--- config.mk ---
export PLATFORM = asap7
export DESIGN_NAME = gtp_daq_rx
export DESIGN_NICKNAME = d
export VERILOG_FILES = /design/src/rtl/gtp_daq_rx.sv
export SDC_FILE = /design/constraint.sdc
export NUM_CORES = 1
export LEC_CHECK = 0
export ABC_AREA = 1
export BUFFER_PORTS_ARGS = -buffer_cell BUFx4_ASAP7_75t_R
export CAP_MARGIN = 20
export CORE_MARGIN = 1
export CORE_UTILIZATION = 53
export CORNER = WC
export CTS_CLUSTER_SIZE = 25
export DETAILED_ROUTE_END_ITERATION = 10
export PLACE_DENSITY = 0.84
export RECOVER_POWER = 50
export SYNTH_ARGS = -nofsm -noshare
export SYNTH_HDL_FRONTEND = slang
export SYNTH_SLANG_ARGS = --single-unit
--- constraint.sdc ---
# times in ps, capacitances in fF
create_clock -name clk -period 710 [get_ports clk]
set_input_delay 35.5 -clock clk [delete_from_list [all_inputs] [get_ports clk]]
set_output_delay 35.5 -clock clk [all_outputs]
set_load 3 [all_outputs]
--- src/rtl/gtp_daq_rx.sv ---
// Receive-side DAQ link decoder: acquires sync on idles, parses 3-word frames
// from the GTP receiver, checks checksum/sequence and re-emits 19-bit daq words.
module gtp_daq_rx #(
    parameter int SYNC_COUNT = 16,
    parameter int ERR_LIMIT  = 4
) (
    input  logic        clk,
    input  logic        reset,
    input  logic [15:0] rx_data,
    input  logic [1:0]  rx_charisk,
    input  logic [1:0]  rx_disperr,
    input  logic [1:0]  rx_notintable,
    input  logic        rx_ready,
    input  logic        err_count_clr,
    output logic [18:0] daq_word,
    output logic        daq_valid,
    output logic        link_up,
    output logic        frame_err,
    output logic        seq_err,
    output logic [15:0] err_count
);

    localparam int SCW = $clog2(SYNC_COUNT + 1);
    localparam int BCW = $clog2(ERR_LIMIT + 1);
    localparam logic [SCW-1:0] SYNC_LAST = SCW'(SYNC_COUNT - 1);
    localparam logic [SCW-1:0] SYNC_ONE  = SCW'(1);
    localparam logic [BCW-1:0] BAD_LAST  = BCW'(ERR_LIMIT - 1);
    localparam logic [BCW-1:0] BAD_ONE   = BCW'(1);

    typedef enum logic [1:0] {
        LS_LOS  = 2'd0,
        LS_HUNT = 2'd1,
        LS_UP   = 2'd2
    } link_state_t;

    typedef enum logic [1:0] {
        FS_IDLE = 2'd0,
        FS_DATA = 2'd1,
        FS_END  = 2'd2
    } frame_state_t;

    function automatic logic [7:0] calc_chk(input logic [4:0] seq, input logic [18:0] daq);
        calc_chk = daq[7:0] ^ daq[15:8] ^ {seq, daq[18:16]};
    endfunction

    link_state_t  r_link_st;
    frame_state_t r_frm_st;
    logic [SCW-1:0] r_sync_cnt;
    logic [BCW-1:0] r_bad_cnt;
    logic [4:0]   r_seq;
    logic [2:0]   r_daq_hi;
    logic [15:0]  r_daq_lo;
    logic [4:0]   r_ref_seq;
    logic         r_ref_vld;
    logic [18:0]  r_daq_word;
    logic         r_daq_valid;
    logic         r_link_up;
    logic         r_frame_err;
    logic         r_seq_err;
    logic [15:0]  r_err_count;

    link_state_t  w_link_nxt;
    frame_state_t w_frm_nxt;
    logic [SCW-1:0] w_sync_nxt;
    logic [BCW-1:0] w_bad_nxt;
    logic w_code_err;
    logic w_is_idle;
    logic w_is_w0;
    logic w_is_w1;
    logic w_is_w2;
    logic w_chk_ok;
    logic w_take_w0;
    logic w_take_w1;
    logic w_good;
    logic w_bad;
    logic w_seq_err;

    assign w_code_err = (|rx_disperr) | (|rx_notintable);
    assign w_is_idle  = !w_code_err && rx_charisk == 2'b01 && rx_data == 16'h50BC;
    assign w_is_w0    = !w_code_err && rx_charisk == 2'b01 && rx_data[7:0] == 8'h3C;
    assign w_is_w1    = !w_code_err && rx_charisk == 2'b00;
    assign w_is_w2    = !w_code_err && rx_charisk == 2'b01 && rx_data[7:0] == 8'hF7;
    assign w_chk_ok   = rx_data[15:8] == calc_chk(r_seq, {r_daq_hi, r_daq_lo});
    assign w_seq_err  = w_good && r_ref_vld && (r_seq != (r_ref_seq + 5'd1));

    // Link and frame-parser next state; a dropped rx_ready overrides everything.
    always_comb begin
        w_link_nxt = r_link_st;
        w_frm_nxt  = r_frm_st;
        w_sync_nxt = r_sync_cnt;
        w_bad_nxt  = r_bad_cnt;
        w_take_w0  = 1'b0;
        w_take_w1  = 1'b0;
        w_good     = 1'b0;
        w_bad      = 1'b0;
        if (!rx_ready) begin
            w_link_nxt = LS_LOS;
            w_frm_nxt  = FS_IDLE;
            w_sync_nxt = '0;
            w_bad_nxt  = '0;
        end else begin
            case (r_link_st)
                LS_LOS: begin
                    w_link_nxt = LS_HUNT;
                    w_frm_nxt  = FS_IDLE;
                    w_sync_nxt = '0;
                    w_bad_nxt  = '0;
                end
                LS_HUNT: begin
                    w_frm_nxt = FS_IDLE;
                    w_bad_nxt = '0;
                    if (w_is_idle && r_sync_cnt == SYNC_LAST) begin
                        w_link_nxt = LS_UP;
                        w_sync_nxt = '0;
                    end else if (w_is_idle) begin
                        w_sync_nxt = r_sync_cnt + SYNC_ONE;
                    end else begin
                        w_sync_nxt = '0;
                    end
                end
                LS_UP: begin
                    case (r_frm_st)
                        FS_IDLE: begin
                            if (w_is_idle) begin
                                w_frm_nxt = FS_IDLE;
                            end else if (w_is_w0) begin
                                w_take_w0 = 1'b1;
                                w_frm_nxt = FS_DATA;
                            end else begin
                                w_bad = 1'b1;
                            end
                        end
                        FS_DATA: begin
                            if (w_is_w1) begin
                                w_take_w1 = 1'b1;
                                w_frm_nxt = FS_END;
                            end else begin
                                w_bad = 1'b1;
                            end
                        end
                        FS_END: begin
                            w_frm_nxt = FS_IDLE;
                            if (w_is_w2 && w_chk_ok) begin
                                w_good = 1'b1;
                            end else begin
                                w_bad = 1'b1;
                            end
                        end
                        default: begin
                            w_frm_nxt = FS_IDLE;
                        end
                    endcase
                    if (w_good) begin
                        w_bad_nxt = '0;
                    end else if (w_bad && r_bad_cnt == BAD_LAST) begin
                        w_link_nxt = LS_HUNT;
                        w_frm_nxt  = FS_IDLE;
                        w_sync_nxt = '0;
                        w_bad_nxt  = '0;
                    end else if (w_bad) begin
                        w_frm_nxt = FS_IDLE;
                        w_bad_nxt = r_bad_cnt + BAD_ONE;
                    end else begin
                        w_bad_nxt = r_bad_cnt;
                    end
                end
                default: begin
                    w_link_nxt = LS_LOS;
                    w_frm_nxt  = FS_IDLE;
                end
            endcase
        end
    end

    always_ff @(posedge clk or posedge reset) begin
        if (reset) begin
            r_link_st  <= LS_LOS;
            r_frm_st   <= FS_IDLE;
            r_sync_cnt <= '0;
            r_bad_cnt  <= '0;
        end else begin
            r_link_st  <= w_link_nxt;
            r_frm_st   <= w_frm_nxt;
            r_sync_cnt <= w_sync_nxt;
            r_bad_cnt  <= w_bad_nxt;
        end
    end

    // Frame fields captured from W0/W1 until the W2 checksum decides.
    always_ff @(posedge clk or posedge reset) begin
        if (reset) begin
            r_seq    <= 5'd0;
            r_daq_hi <= 3'd0;
            r_daq_lo <= 16'd0;
        end else if (w_take_w0) begin
            r_seq    <= rx_data[15:11];
            r_daq_hi <= rx_data[10:8];
        end else if (w_take_w1) begin
            r_daq_lo <= rx_data;
        end
    end

    // The sequence reference is forgotten whenever the link leaves UP.
    always_ff @(posedge clk or posedge reset) begin
        if (reset) begin
            r_ref_vld <= 1'b0;
            r_ref_seq <= 5'd0;
        end else if (w_link_nxt != LS_UP) begin
            r_ref_vld <= 1'b0;
        end else if (w_good) begin
            r_ref_vld <= 1'b1;
            r_ref_seq <= r_seq;
        end
    end

    always_ff @(posedge clk or posedge reset) begin
        if (reset) begin
            r_daq_word  <= 19'd0;
            r_daq_valid <= 1'b0;
            r_link_up   <= 1'b0;
            r_frame_err <= 1'b0;
            r_seq_err   <= 1'b0;
        end else begin
            r_daq_valid <= w_good;
            r_link_up   <= (w_link_nxt == LS_UP);
            r_frame_err <= w_bad;
            r_seq_err   <= w_seq_err;
            if (w_good) begin
                r_daq_word <= {r_daq_hi, r_daq_lo};
            end
        end
    end

    // Saturating error counter; clear beats a same-cycle increment.
    always_ff @(posedge clk or posedge reset) begin
        if (reset) begin
            r_err_count <= 16'd0;
        end else if (err_count_clr) begin
            r_err_count <= 16'd0;
        end else if ((w_bad || w_seq_err) && r_err_count != 16'hFFFF) begin
            r_err_count <= r_err_count + 16'd1;
        end
    end

    assign daq_word  = r_daq_word;
    assign daq_valid = r_daq_valid;
    assign link_up   = r_link_up;
    assign frame_err = r_frame_err;
    assign seq_err   = r_seq_err;
    assign err_count = r_err_count;

endmodule
==> flow_results.xml, run 1 <==
<?xml version="1.0" encoding="UTF-8"?>
<metrics>
  <group name="logic_synthesis">
    <metric name="synth_area_per_cell" unit="um^2">0.139</metric>
    <metric name="area_of_the_mapped_netlist" unit="um^2">73.8</metric>
    <metric name="synthCells" unit="">530</metric>
    <metric name="ys_seq_area_share" unit="%">41.1</metric>
    <metric name="post_synth_main_area_contributors" unit="">DFFASRHQNx1_ASAP7_75t_R (41%), NOR2x1_ASAP7_75t_R (10%), AO21x1_ASAP7_75t_R (6.5%)</metric>
    <metric name="synth-warning-count" unit="">1</metric>
    <metric name="synth_largest_type_area_fraction" unit="%">41.1</metric>
    <metric name="synth_seq_cells" unit="">80</metric>
    <metric name="yosys.area.top_type" unit="">DFFASRHQNx1_ASAP7_75t_R</metric>
    <metric name="ys_types" unit="">37</metric>
  </group>
  <group name="floorplanning">
    <metric name="chipWidth" unit="um">13.8</metric>
    <metric name="dieArea" unit="um^2">190</metric>
    <metric name="io_pins" unit="">65</metric>
    <metric name="y_dimension_of_the_die" unit="um">13.8</metric>
    <metric name="initial_standard_cell_utilization_of_the_core" unit="%">54.0</metric>
    <metric name="core_footprint" unit="um^2">137</metric>
    <metric name="core.rowCount" unit="">43</metric>
  </group>
  <group name="cells_and_area">
    <metric name="area_overhead_vs_synth" unit="%">20.2</metric>
    <metric name="final_nets" unit="">721</metric>
    <metric name="layout.cells.most_common_list" unit="">NOR2x1_ASAP7_75t_R (85), DFFASRHQNx1_ASAP7_75t_R (80), TIEHIx1_ASAP7_75t_R (80), INVx1_ASAP7_75t_R (78), BUFx4_ASAP7_75t_R (73)</metric>
    <metric name="finalCoreUtilization" unit="%">64.9</metric>
    <metric name="filler_cell_count" unit="">680</metric>
    <metric name="num_antenna_cells" unit="">0</metric>
    <metric name="mostFrequentLayoutCell" unit="">NOR2x1_ASAP7_75t_R</metric>
    <metric name="layout-drive-gt1-share" unit="%">27.1</metric>
  </group>
  <group name="clock_network">
    <metric name="cts_tree" unit="">done</metric>
    <metric name="clock_latency" unit="ps">95</metric>
    <metric name="clock_tree.htree_level_count" unit="">3</metric>
    <metric name="cts_root_buf" unit="">BUFx4_ASAP7_75t_R</metric>
    <metric name="path_clk_slew" unit="ps">40</metric>
    <metric name="numClockSinks" unit="">80</metric>
    <metric name="cts_inserted_buffers" unit="">9</metric>
    <metric name="clock_tree.buffer_depth" unit="">2</metric>
    <metric name="post-cts-setup-buffer-count" unit="">0</metric>
  </group>
  <group name="power">
    <metric name="comb_power_share" unit="%">11.9</metric>
    <metric name="p_sw" unit="W">0.0000474</metric>
    <metric name="report.power.total" unit="W">0.000154</metric>
    <metric name="internal_power" unit="W">0.000106</metric>
    <metric name="power_switching_share" unit="%">30.7</metric>
    <metric name="p_per_area" unit="nW/um^2">1740</metric>
    <metric name="static-leakage-power" unit="nW">1020</metric>
    <metric name="clock_power_share" unit="%">44.7</metric>
    <metric name="sequential_share_of_power" unit="%">43.3</metric>
    <metric name="worst_ir_drop_vdd" unit="uV">1120</metric>
  </group>
  <group name="timing">
    <metric name="final.setup.tns" unit="ps">0</metric>
    <metric name="finalWorstPathRequiredPeriod" unit="ps">614</metric>
    <metric name="finClkSkew" unit="ps">7.74</metric>
    <metric name="whs" unit="ps">7.73</metric>
    <metric name="grt_setup_unrepaired" unit="">no</metric>
    <metric name="final-max-slew-violation-count" unit="">49</metric>
    <metric name="finalHoldViolCount" unit="">0</metric>
    <metric name="tightest_slew" unit="ps">628</metric>
    <metric name="timing.final.ws_setup" unit="ps">95.7</metric>
    <metric name="achievable-frequency" unit="MHz">1630</metric>
    <metric name="slew_headroom" unit="%">-96.2</metric>
    <metric name="setup_violations" unit="">0</metric>
    <metric name="timing.final.crit_share" unit="%">86.5</metric>
  </group>
  <group name="critical_path">
    <metric name="setup.worst_path.start_class" unit="">flop</metric>
    <metric name="crit_path_max_incr_delay" unit="ps">123</metric>
    <metric name="crit_type" unit="">flop to flop</metric>
    <metric name="crit_path_end_kind" unit="">flop</metric>
    <metric name="worstPathMaxFanout" unit="">47</metric>
    <metric name="worst-endpoint-required" unit="ps">777</metric>
    <metric name="crit_path_top_delay_cell" unit="">DFFASRHQNx1_ASAP7_75t_R</metric>
    <metric name="timing.critical_path.arrival" unit="ps">681</metric>
    <metric name="sequence_of_cells_on_the_critical_path" unit="">XOR2x2 &gt; XNOR2x2 &gt; NAND2x1 &gt; NOR3x1 &gt; NAND3x2 &gt; BUFx3 &gt; INVx1 &gt; NOR2x1 &gt; AO21x1</metric>
  </group>
  <group name="min_path">
    <metric name="hold_class" unit="">input port to flop</metric>
  </group>
  <group name="grt">
    <metric name="global_route.usage.total" unit="%">8.69</metric>
    <metric name="gr-total-overflow" unit="">0</metric>
    <metric name="grt_pass1_vias" unit="">4708</metric>
    <metric name="grt_start_max_net_pins" unit="">49</metric>
    <metric name="grt_pass1_wl" unit="mm">2.16</metric>
  </group>
  <group name="status">
    <metric name="outcome" unit="">finished with violations</metric>
    <metric name="violations_in_the_final_reports" unit="">slew limit</metric>
  </group>
  <group name="detailed_routing">
    <metric name="vias_per_cell" unit="">6.14</metric>
    <metric name="num_vias" unit="">4829</metric>
    <metric name="wire_per_inst" unit="um">1.64</metric>
    <metric name="route.antenna.remaining_nets" unit="">0</metric>
    <metric name="drt_wl_total" unit="mm">1.29</metric>
    <metric name="drcViolationCount" unit="">0</metric>
    <metric name="detail_route.first_pass.iterations" unit="">4</metric>
    <metric name="dr.first_iter.drc_count" unit="">77</metric>
  </group>
  <group name="placed_design">
    <metric name="portBuffers" unit="">64</metric>
    <metric name="place_worst_setup_slack" unit="ps">105</metric>
    <metric name="detailedPlacementHpwl" unit="um">985</metric>
    <metric name="gpl.final_weighted_congestion" unit="">0.539</metric>
  </group>
  <group name="flow_run">
    <metric name="max_cap_violations" unit="">0</metric>
  </group>
</metrics>
power by group through the flow:
stage                     logic (W)  registers (W)  clock network [W]
after global routing      0.0000195      0.0000668          0.0000734
after floorplan           0.0000114      0.0000691                  0
after detailed placement  0.0000168      0.0000689                  0
after CTS                 0.0000181      0.0000668          0.0000698
after global placement    0.0000166      0.0000689                  0
final                     0.0000184      0.0000669          0.0000690
through the flow:
stage	cell area, um^2	std cells
finish	88.6	786
global route	88.6	786
CTS	88.4	782
detailed placement	85.3	748
global placement	85.3	748
floorplan	77.2	609
critical path, delay by kind of cell (launching register included):
family,cells,cell delay (ps)
simple gates,4,118
flops,1,123
xor+xnor,2,127
compound gates,1,27
buf+inv,2,170
cells by family after synthesis:
family	synth area share, %
simple gates	32.2
buf+inv	7.13
compound gates	11.7
flops	41.1
xor+xnor	7.87
other cells	0.0593
layer usage:
metal / global-route usage, % / part of all wire (%) / up-vias / routed length (um)
M1: - / - / 1866 / -
M2: 19.5 / 36 / 2646 / 469
M3: 17.8 / 51 / 263 / 658
M4: 2.05 / 9.0 / 49 / 116
M5: 3.31 / 3.6 / 3 / 46
M6: 0 / 0 / 2 / 0
M7: 0 / 0 / - / 0
state kept, by name, summed over array words and instances, names as in the netlist, 3 cells and up:
register,count
r_daq_lo,16
err_count,16
r_seq,5
r_bad_cnt,3
r_sync_cnt,5
r_daq_hi,3
daq_word,19
r_ref_seq,5
synth_stat cells (all sizes together):
cell type / instances
OA211: 2
AO21: 55
BUF: 16
OAI21: 14
TIEHI: 1
XOR2: 25
OR3: 4
AOI22: 1
AND3: 16
OA21: 6
NAND2: 77
INV: 84
OR4: 2
AND2: 13
XNOR2: 10
OR5: 3
AO22: 2
NAND3: 12
OAI22: 1
NOR2: 90
NOR3: 8
AOI21: 5
AOI211: 1
DFFASRHQN: 80
AND4: 2
timing repair:
item,4_1_cts,5_1_grt
endpoints found under the hold margin,26,4
setup endpoints to repair,0,0
gates resized for setup,0,0
hold buffers,18,4
path summary, 6_finish.rpt:
path                               start       endpoint  slack, ps  depth (start not counted)
setup / recovery             r_daq_lo[0]   r_ref_seq[4]         96                          9
hold / removal                rx_data[7]    r_daq_lo[7]          8                          3
setup reg to reg             r_daq_lo[0]   r_ref_seq[4]         96                          9
hold reg to reg            r_sync_cnt[4]  r_sync_cnt[4]         81                          1
max in group asynchronous          reset  r_sync_cnt[0]        268                          3
min in group asynchronous          reset   err_count[1]        129                          2
layout make-up:
type                    instances  area (um^2)  area share [%]
repair buffers                 91         8.57            9.67
inverters                      84         3.78            4.26
multi-input cells             349         38.1            43.0
clock inverters                 3        0.277           0.313
well taps                      86         2.51            2.83
clock buffers                  13         1.55            1.74
tie cells                      80         3.50            3.95
flip-flops and latches         80         30.3            34.2
Power figures use the tool's default switching activity.
==> run 2, diff against run 1 <==
Settings changed: CORE_UTILIZATION 53 to 40, PLACE_DENSITY 0.84 to 0.69.
==> flow_results.xml, run 2 (synthesized netlist as in run 1, its figures left out) <==
<?xml version="1.0" encoding="UTF-8"?>
<metrics>
  <group name="timing">
    <metric name="final.setup.tns" unit="ps">0</metric>
    <metric name="slew_headroom" unit="%">-86.7</metric>
    <metric name="grt_setup_unrepaired" unit="">no</metric>
    <metric name="timing.final.crit_share" unit="%">85.8</metric>
    <metric name="achievable-frequency" unit="MHz">1640</metric>
    <metric name="finalWorstPathRequiredPeriod" unit="ps">609</metric>
    <metric name="finalHoldViolCount" unit="">0</metric>
    <metric name="finClkSkew" unit="ps">7.74</metric>
    <metric name="setup_violations" unit="">0</metric>
    <metric name="final-max-slew-violation-count" unit="">45</metric>
    <metric name="tightest_slew" unit="ps">597</metric>
  </group>
  <group name="power">
    <metric name="worst_ir_drop_vdd" unit="uV">1080</metric>
    <metric name="p_per_area" unit="nW/um^2">1720</metric>
    <metric name="static-leakage-power" unit="nW">1020</metric>
    <metric name="internal_power" unit="W">0.000100</metric>
    <metric name="comb_power_share" unit="%">12.2</metric>
    <metric name="power_switching_share" unit="%">34.2</metric>
    <metric name="clock_power_share" unit="%">44.4</metric>
    <metric name="p_sw" unit="W">0.0000526</metric>
    <metric name="sequential_share_of_power" unit="%">43.4</metric>
  </group>
  <group name="critical_path">
    <metric name="worst-endpoint-required" unit="ps">777</metric>
    <metric name="crit_path_end_kind" unit="">flop</metric>
    <metric name="crit_type" unit="">flop to flop</metric>
    <metric name="startpoint" unit="">r_daq_lo[0]</metric>
    <metric name="setup.worst_path.start_class" unit="">flop</metric>
    <metric name="crit-reg2reg-launch" unit="">r_daq_lo[0]</metric>
    <metric name="r2r_slack" unit="ps">101</metric>
    <metric name="reg2regPathDepth" unit="">9</metric>
    <metric name="timing.critical_path.arrival" unit="ps">676</metric>
    <metric name="critical_path.endpoint" unit="">r_ref_seq[4]</metric>
    <metric name="crit-reg2reg-capture" unit="">r_ref_seq[4]</metric>
    <metric name="worstPathMaxFanout" unit="">47</metric>
  </group>
  <group name="grt">
    <metric name="gr-total-overflow" unit="">0</metric>
    <metric name="grt_start_max_net_pins" unit="">48</metric>
    <metric name="global_route.usage.total" unit="%">6.90</metric>
    <metric name="grt_pass1_vias" unit="">4613</metric>
    <metric name="grt_pass1_wl" unit="mm">2.20</metric>
  </group>
  <group name="detailed_routing">
    <metric name="detail_route.first_pass.iterations" unit="">2</metric>
    <metric name="drcViolationCount" unit="">0</metric>
    <metric name="dr.first_iter.drc_count" unit="">115</metric>
    <metric name="wire_per_inst" unit="um">1.64</metric>
    <metric name="route.antenna.remaining_nets" unit="">0</metric>
    <metric name="drt_wl_total" unit="mm">1.32</metric>
    <metric name="vias_per_cell" unit="">5.98</metric>
    <metric name="num_vias" unit="">4800</metric>
  </group>
  <group name="cells_and_area">
    <metric name="layout.cells.most_common_list" unit="">NOR2x1_ASAP7_75t_R (85), DFFASRHQNx1_ASAP7_75t_R (80), TIEHIx1_ASAP7_75t_R (80), INVx1_ASAP7_75t_R (78), BUFx4_ASAP7_75t_R (73)</metric>
    <metric name="finish.cell_count_without_fillers" unit="">803</metric>
    <metric name="mostFrequentLayoutCell" unit="">NOR2x1_ASAP7_75t_R</metric>
    <metric name="final_nets" unit="">724</metric>
    <metric name="area_overhead_vs_synth" unit="%">21.2</metric>
    <metric name="layout-drive-gt1-share" unit="%">27.5</metric>
    <metric name="num_antenna_cells" unit="">0</metric>
    <metric name="filler_cell_count" unit="">939</metric>
    <metric name="number_of_flip_flops_under_the_largest_register_name" unit="">19</metric>
    <metric name="finalCoreUtilization" unit="%">48.9</metric>
  </group>
  <group name="floorplanning">
    <metric name="core.rowCount" unit="">50</metric>
    <metric name="y_dimension_of_the_die" unit="um">15.6</metric>
    <metric name="core_footprint" unit="um^2">183</metric>
    <metric name="chipWidth" unit="um">15.6</metric>
    <metric name="dieArea" unit="um^2">243</metric>
    <metric name="io_pins" unit="">65</metric>
    <metric name="initial_standard_cell_utilization_of_the_core" unit="%">40.3</metric>
  </group>
  <group name="clock_network">
    <metric name="cts_tree" unit="">done</metric>
    <metric name="numClockSinks" unit="">80</metric>
    <metric name="clock_tree.buffer_depth" unit="">2</metric>
    <metric name="clock_latency" unit="ps">96</metric>
    <metric name="path_clk_slew" unit="ps">43</metric>
    <metric name="clock_tree.htree_level_count" unit="">3</metric>
    <metric name="cts_root_buf" unit="">BUFx4_ASAP7_75t_R</metric>
    <metric name="cts_inserted_buffers" unit="">9</metric>
  </group>
  <group name="placed_design">
    <metric name="gpl.final_weighted_congestion" unit="">0.559</metric>
    <metric name="portBuffers" unit="">64</metric>
    <metric name="detailedPlacementHpwl" unit="mm">1.02</metric>
    <metric name="number_of_placed_instances_with_taps_included" unit="">762</metric>
  </group>
  <group name="status">
    <metric name="violations_in_the_final_reports" unit="">slew limit</metric>
    <metric name="outcome" unit="">finished with violations</metric>
  </group>
  <group name="min_path">
    <metric name="min-delay-start" unit="">rx_data[7]</metric>
    <metric name="hold_class" unit="">input port to flop</metric>
  </group>
  <group name="flow_run">
    <metric name="max_cap_violations" unit="">0</metric>
  </group>
</metrics>
## run 2: cell count changes in the layout (fill, tap and decap cells not counted)
cell | previous run | this run
INVx4_ASAP7_75t_R | 1 | 2
BUFx5_ASAP7_75t_R | 1 | 0
BUFx8_ASAP7_75t_R | 2 | 0
BUFx6f_ASAP7_75t_R | 0 | 1
BUFx2_ASAP7_75t_R | 25 | 27
CKINVDCx6p67_ASAP7_75t_R | 0 | 1
INVx6_ASAP7_75t_R | 1 | 2
## run 2: routing by layer
layer | vias to the layer above | track usage, % | part of all wire [%] | routed length [um]
M1 | 1874 | - | - | -
M2 | 2665 | 16.1 | 40 | 527
M3 | 218 | 13.9 | 50 | 661
M4 | 43 | 1.96 | 7.1 | 93
M5 | 0 | 1.77 | 2.9 | 38
M6 | 0 | 0 | 0 | 0
M7 | - | 0 | 0 | 0
## run 2: what timing repair did
action	CTS	global route
hold endpoints to repair	71	2
setup buffers	0	0
hold buffers	23	2
gates resized for setup	0	0
## run 2: how the worst min path moves through the flow
stage	to	slack [ps]	cells past startpoint
6_report	r_daq_lo[7]	8	3
2_1_floorplan	r_link_st[0]	37	1
5_1_grt	r_daq_lo[7]	0.06	3
3_5_place_dp	r_sync_cnt[4]	81	1
4_1_cts	r_daq_lo[2]	0.2	3
3_3_place_gp	r_sync_cnt[4]	81	1
## run 2: critical path, cell delays in order, from the launching register on
cell and delay [ps]:
DFFASRHQNx1_ASAP7_75t_R 119, XOR2x2_ASAP7_75t_R 66, XNOR2x2_ASAP7_75t_R 58, NAND2x1_ASAP7_75t_R 21, NOR3x1_ASAP7_75t_R 34, NAND3x2_ASAP7_75t_R 38, BUFx3_ASAP7_75t_R 120, INVx1_ASAP7_75t_R 61
NOR2x1_ASAP7_75t_R 23, AO21x1_ASAP7_75t_R 27
## run 2: per-stage QoR
step	setup slack, ps	power (W)	hold WS [ps]	instance area (um^2)
6_report	101	0.000154	7.56	89.4
5_1_grt	73.4	0.000160	0.0585	89.4
4_1_cts	101	0.000155	0.158	89.3
3_5_place_dp	108	0.0000859	81.1	85.7
3_3_place_gp	118	0.0000858	80.8	85.7
2_1_floorplan	167	0.0000805	37.1	77.2
## run 2: cell type report
cell class | count | area, um^2 | area share [%]
Clock buffer | 10 | 1.12 | 1.26
Clock inverter | 6 | 0.831 | 0.929
Inverter | 84 | 3.78 | 4.22
Multi-Input combinational cell | 349 | 38.1 | 42.6
Sequential cell | 80 | 30.3 | 33.9
Tap cell | 100 | 2.92 | 3.26
Tie cell | 80 | 3.50 | 3.91
Timing Repair Buffer | 94 | 8.82 | 9.86
## run 2: power groups by stage
stage	logic (W)	clock network [W]	registers [W]
6_report	0.0000187	0.0000683	0.0000667
4_1_cts	0.0000186	0.0000698	0.0000667
2_1_floorplan	0.0000114	0	0.0000691
3_3_place_gp	0.0000168	0	0.0000689
3_5_place_dp	0.0000169	0	0.0000689
5_1_grt	0.0000199	0.0000730	0.0000667
==> run 3, diff against run 2 <==
Settings changed: PLACE_DENSITY 0.69 to unset.
==> flow_results.xml, run 3 (synthesized netlist as in run 1, its figures left out) <==
<?xml version="1.0" encoding="UTF-8"?>
<metrics>
  <group name="clock_network">
    <metric name="cts_root_buf" unit="">BUFx4_ASAP7_75t_R</metric>
    <metric name="post-cts-setup-buffer-count" unit="">0</metric>
    <metric name="numClockSinks" unit="">80</metric>
    <metric name="clock_latency" unit="ps">94</metric>
    <metric name="cts-hold-fix-buffers" unit="">19</metric>
    <metric name="cts_inserted_buffers" unit="">9</metric>
    <metric name="clock_tree.htree_level_count" unit="">3</metric>
    <metric name="path_clk_slew" unit="ps">39</metric>
    <metric name="clock_tree.buffer_depth" unit="">2</metric>
    <metric name="cts.repair.resized" unit="">0</metric>
    <metric name="cts_tree" unit="">done</metric>
  </group>
  <group name="cells_and_area">
    <metric name="number_of_flip_flops_under_the_largest_register_name" unit="">19</metric>
    <metric name="filler_cell_count" unit="">950</metric>
    <metric name="area_overhead_vs_synth" unit="%">20.8</metric>
    <metric name="layout.cells.most_common_list" unit="">NOR2x1_ASAP7_75t_R (85), DFFASRHQNx1_ASAP7_75t_R (80), TIEHIx1_ASAP7_75t_R (80), INVx1_ASAP7_75t_R (78), BUFx4_ASAP7_75t_R (73)</metric>
    <metric name="layout-drive-gt1-share" unit="%">27.4</metric>
    <metric name="finalCoreUtilization" unit="%">48.7</metric>
    <metric name="num_antenna_cells" unit="">0</metric>
    <metric name="mostFrequentLayoutCell" unit="">NOR2x1_ASAP7_75t_R</metric>
    <metric name="final_nets" unit="">723</metric>
  </group>
  <group name="floorplanning">
    <metric name="initial_standard_cell_utilization_of_the_core" unit="%">40.3</metric>
    <metric name="y_dimension_of_the_die" unit="um">15.6</metric>
    <metric name="io_pins" unit="">65</metric>
    <metric name="dieArea" unit="um^2">243</metric>
    <metric name="core_footprint" unit="um^2">183</metric>
    <metric name="core.rowCount" unit="">50</metric>
    <metric name="chipWidth" unit="um">15.6</metric>
  </group>
  <group name="detailed_routing">
    <metric name="drt_wl_total" unit="mm">1.33</metric>
    <metric name="route.antenna.remaining_nets" unit="">0</metric>
    <metric name="wire_per_inst" unit="um">1.65</metric>
    <metric name="detail_route.first_pass.iterations" unit="">4</metric>
    <metric name="vias_per_cell" unit="">5.89</metric>
    <metric name="dr.first_iter.drc_count" unit="">81</metric>
    <metric name="num_vias" unit="">4721</metric>
    <metric name="drcViolationCount" unit="">0</metric>
  </group>
  <group name="critical_path">
    <metric name="setup.worst_path.start_class" unit="">flop</metric>
    <metric name="r2r_slack" unit="ps">101</metric>
    <metric name="worstPathMaxFanout" unit="">45</metric>
    <metric name="worst-endpoint-required" unit="ps">776</metric>
    <metric name="crit_type" unit="">flop to flop</metric>
    <metric name="timing.critical_path.arrival" unit="ps">675</metric>
    <metric name="crit_path_end_kind" unit="">flop</metric>
  </group>
  <group name="grt">
    <metric name="grt_pass1_wl" unit="mm">2.22</metric>
    <metric name="grt_start_max_net_pins" unit="">47</metric>
    <metric name="gr-total-overflow" unit="">0</metric>
    <metric name="grt_pass1_vias" unit="">4605</metric>
    <metric name="global_route.usage.total" unit="%">7.06</metric>
  </group>
  <group name="timing">
    <metric name="grt_setup_unrepaired" unit="">no</metric>
    <metric name="finClkSkew" unit="ps">6.59</metric>
    <metric name="final.setup.tns" unit="ps">0</metric>
    <metric name="achievable-frequency" unit="MHz">1640</metric>
    <metric name="tightest_slew" unit="ps">624</metric>
    <metric name="slew_headroom" unit="%">-94.9</metric>
    <metric name="timing.final.crit_share" unit="%">85.8</metric>
    <metric name="setup_violations" unit="">0</metric>
    <metric name="finalWorstPathRequiredPeriod" unit="ps">609</metric>
    <metric name="final-max-slew-violation-count" unit="">47</metric>
    <metric name="finalHoldViolCount" unit="">0</metric>
  </group>
  <group name="placed_design">
    <metric name="portBuffers" unit="">64</metric>
    <metric name="detailedPlacementHpwl" unit="mm">1.00</metric>
    <metric name="gpl.final_weighted_congestion" unit="">0.540</metric>
  </group>
  <group name="power">
    <metric name="report.power.total" unit="W">0.000153</metric>
    <metric name="p_per_area" unit="nW/um^2">1710</metric>
    <metric name="worst_ir_drop_vdd" unit="uV">603</metric>
    <metric name="static-leakage-power" unit="nW">1020</metric>
  </group>
  <group name="status">
    <metric name="violations_in_the_final_reports" unit="">slew limit</metric>
    <metric name="outcome" unit="">finished with violations</metric>
  </group>
  <group name="flow_run">
    <metric name="max_cap_violations" unit="">0</metric>
  </group>
  <group name="min_path">
    <metric name="hold_class" unit="">input port to flop</metric>
  </group>
</metrics>
run 3: worst paths after layout:
kind                       depth (start not counted)     startpoint       endpoint
max                                                9    r_daq_lo[0]   r_ref_seq[4]
min                                                3     rx_data[3]    r_daq_lo[3]
max reg2reg                                        9    r_daq_lo[0]   r_ref_seq[4]
min reg2reg                                        1  r_sync_cnt[4]  r_sync_cnt[4]
max in group asynchronous                          4          reset    r_daq_hi[2]
min in group asynchronous                          3          reset   err_count[1]
run 3: critical path, stage by stage (launching register included):
cell and delay (ps):
DFFASRHQNx1_ASAP7_75t_R 116, XOR2x2_ASAP7_75t_R 65, XNOR2x2_ASAP7_75t_R 58, NAND2x1_ASAP7_75t_R 21, NOR3x1_ASAP7_75t_R 33, NAND3x2_ASAP7_75t_R 45
BUFx3_ASAP7_75t_R 110, INVx1_ASAP7_75t_R 59, NOR2x1_ASAP7_75t_R 22, AO21x1_ASAP7_75t_R 27
run 3: layout make-up:
class | instances | area [um^2] | area share [%]
Tie cell | 80 | 3.50 | 3.93
Inverter | 84 | 3.78 | 4.24
Tap cell | 100 | 2.92 | 3.27
Timing Repair Buffer | 93 | 8.75 | 9.82
Clock inverter | 4 | 0.306 | 0.344
Multi-Input combinational cell | 349 | 38.1 | 42.8
Clock buffer | 12 | 1.40 | 1.57
Sequential cell | 80 | 30.3 | 34.0
run 3: layer usage:
metal | share of wire [%] | up-vias | routed length, um | GRT usage [%]
M1 | - | 1873 | - | -
M2 | 41 | 2603 | 540 | 16.5
M3 | 49 | 191 | 655 | 14.0
M4 | 6.3 | 54 | 83 | 1.75
M5 | 3.5 | 0 | 46 | 2.36
M6 | 0 | 0 | 0 | 0
M7 | 0 | - | 0 | 0
run 3: where the power goes:
| group | internal (W) | leakage [nW] | switching (W) | total, W |
|---|---|---|---|---|
| sequential | 0.0000666 | 176 | 0.0000000522 | 0.0000668 |
| combinational | 0.00000652 | 819 | 0.0000111 | 0.0000185 |
| clock | 0.0000301 | 28.9 | 0.0000371 | 0.0000672 |
| total | 0.000103 | 1020 | 0.0000483 | 0.000153 |
run 3: metrics by stage:
| stage | instances | area (um^2) | hold WS (ps) | setup WS [ps] |
|---|---|---|---|---|
| after floorplan | 609 | 77.2 | 37.1 | 167 |
| after CTS | 799 | 88.9 | 0.322 | 99.0 |
| after global routing | 802 | 89.1 | 0.549 | 71.4 |
| after detailed placement | 764 | 85.8 | 81.8 | 105 |
| after global placement | 764 | 85.8 | 81.2 | 115 |
| final | 802 | 89.1 | 7.13 | 101 |
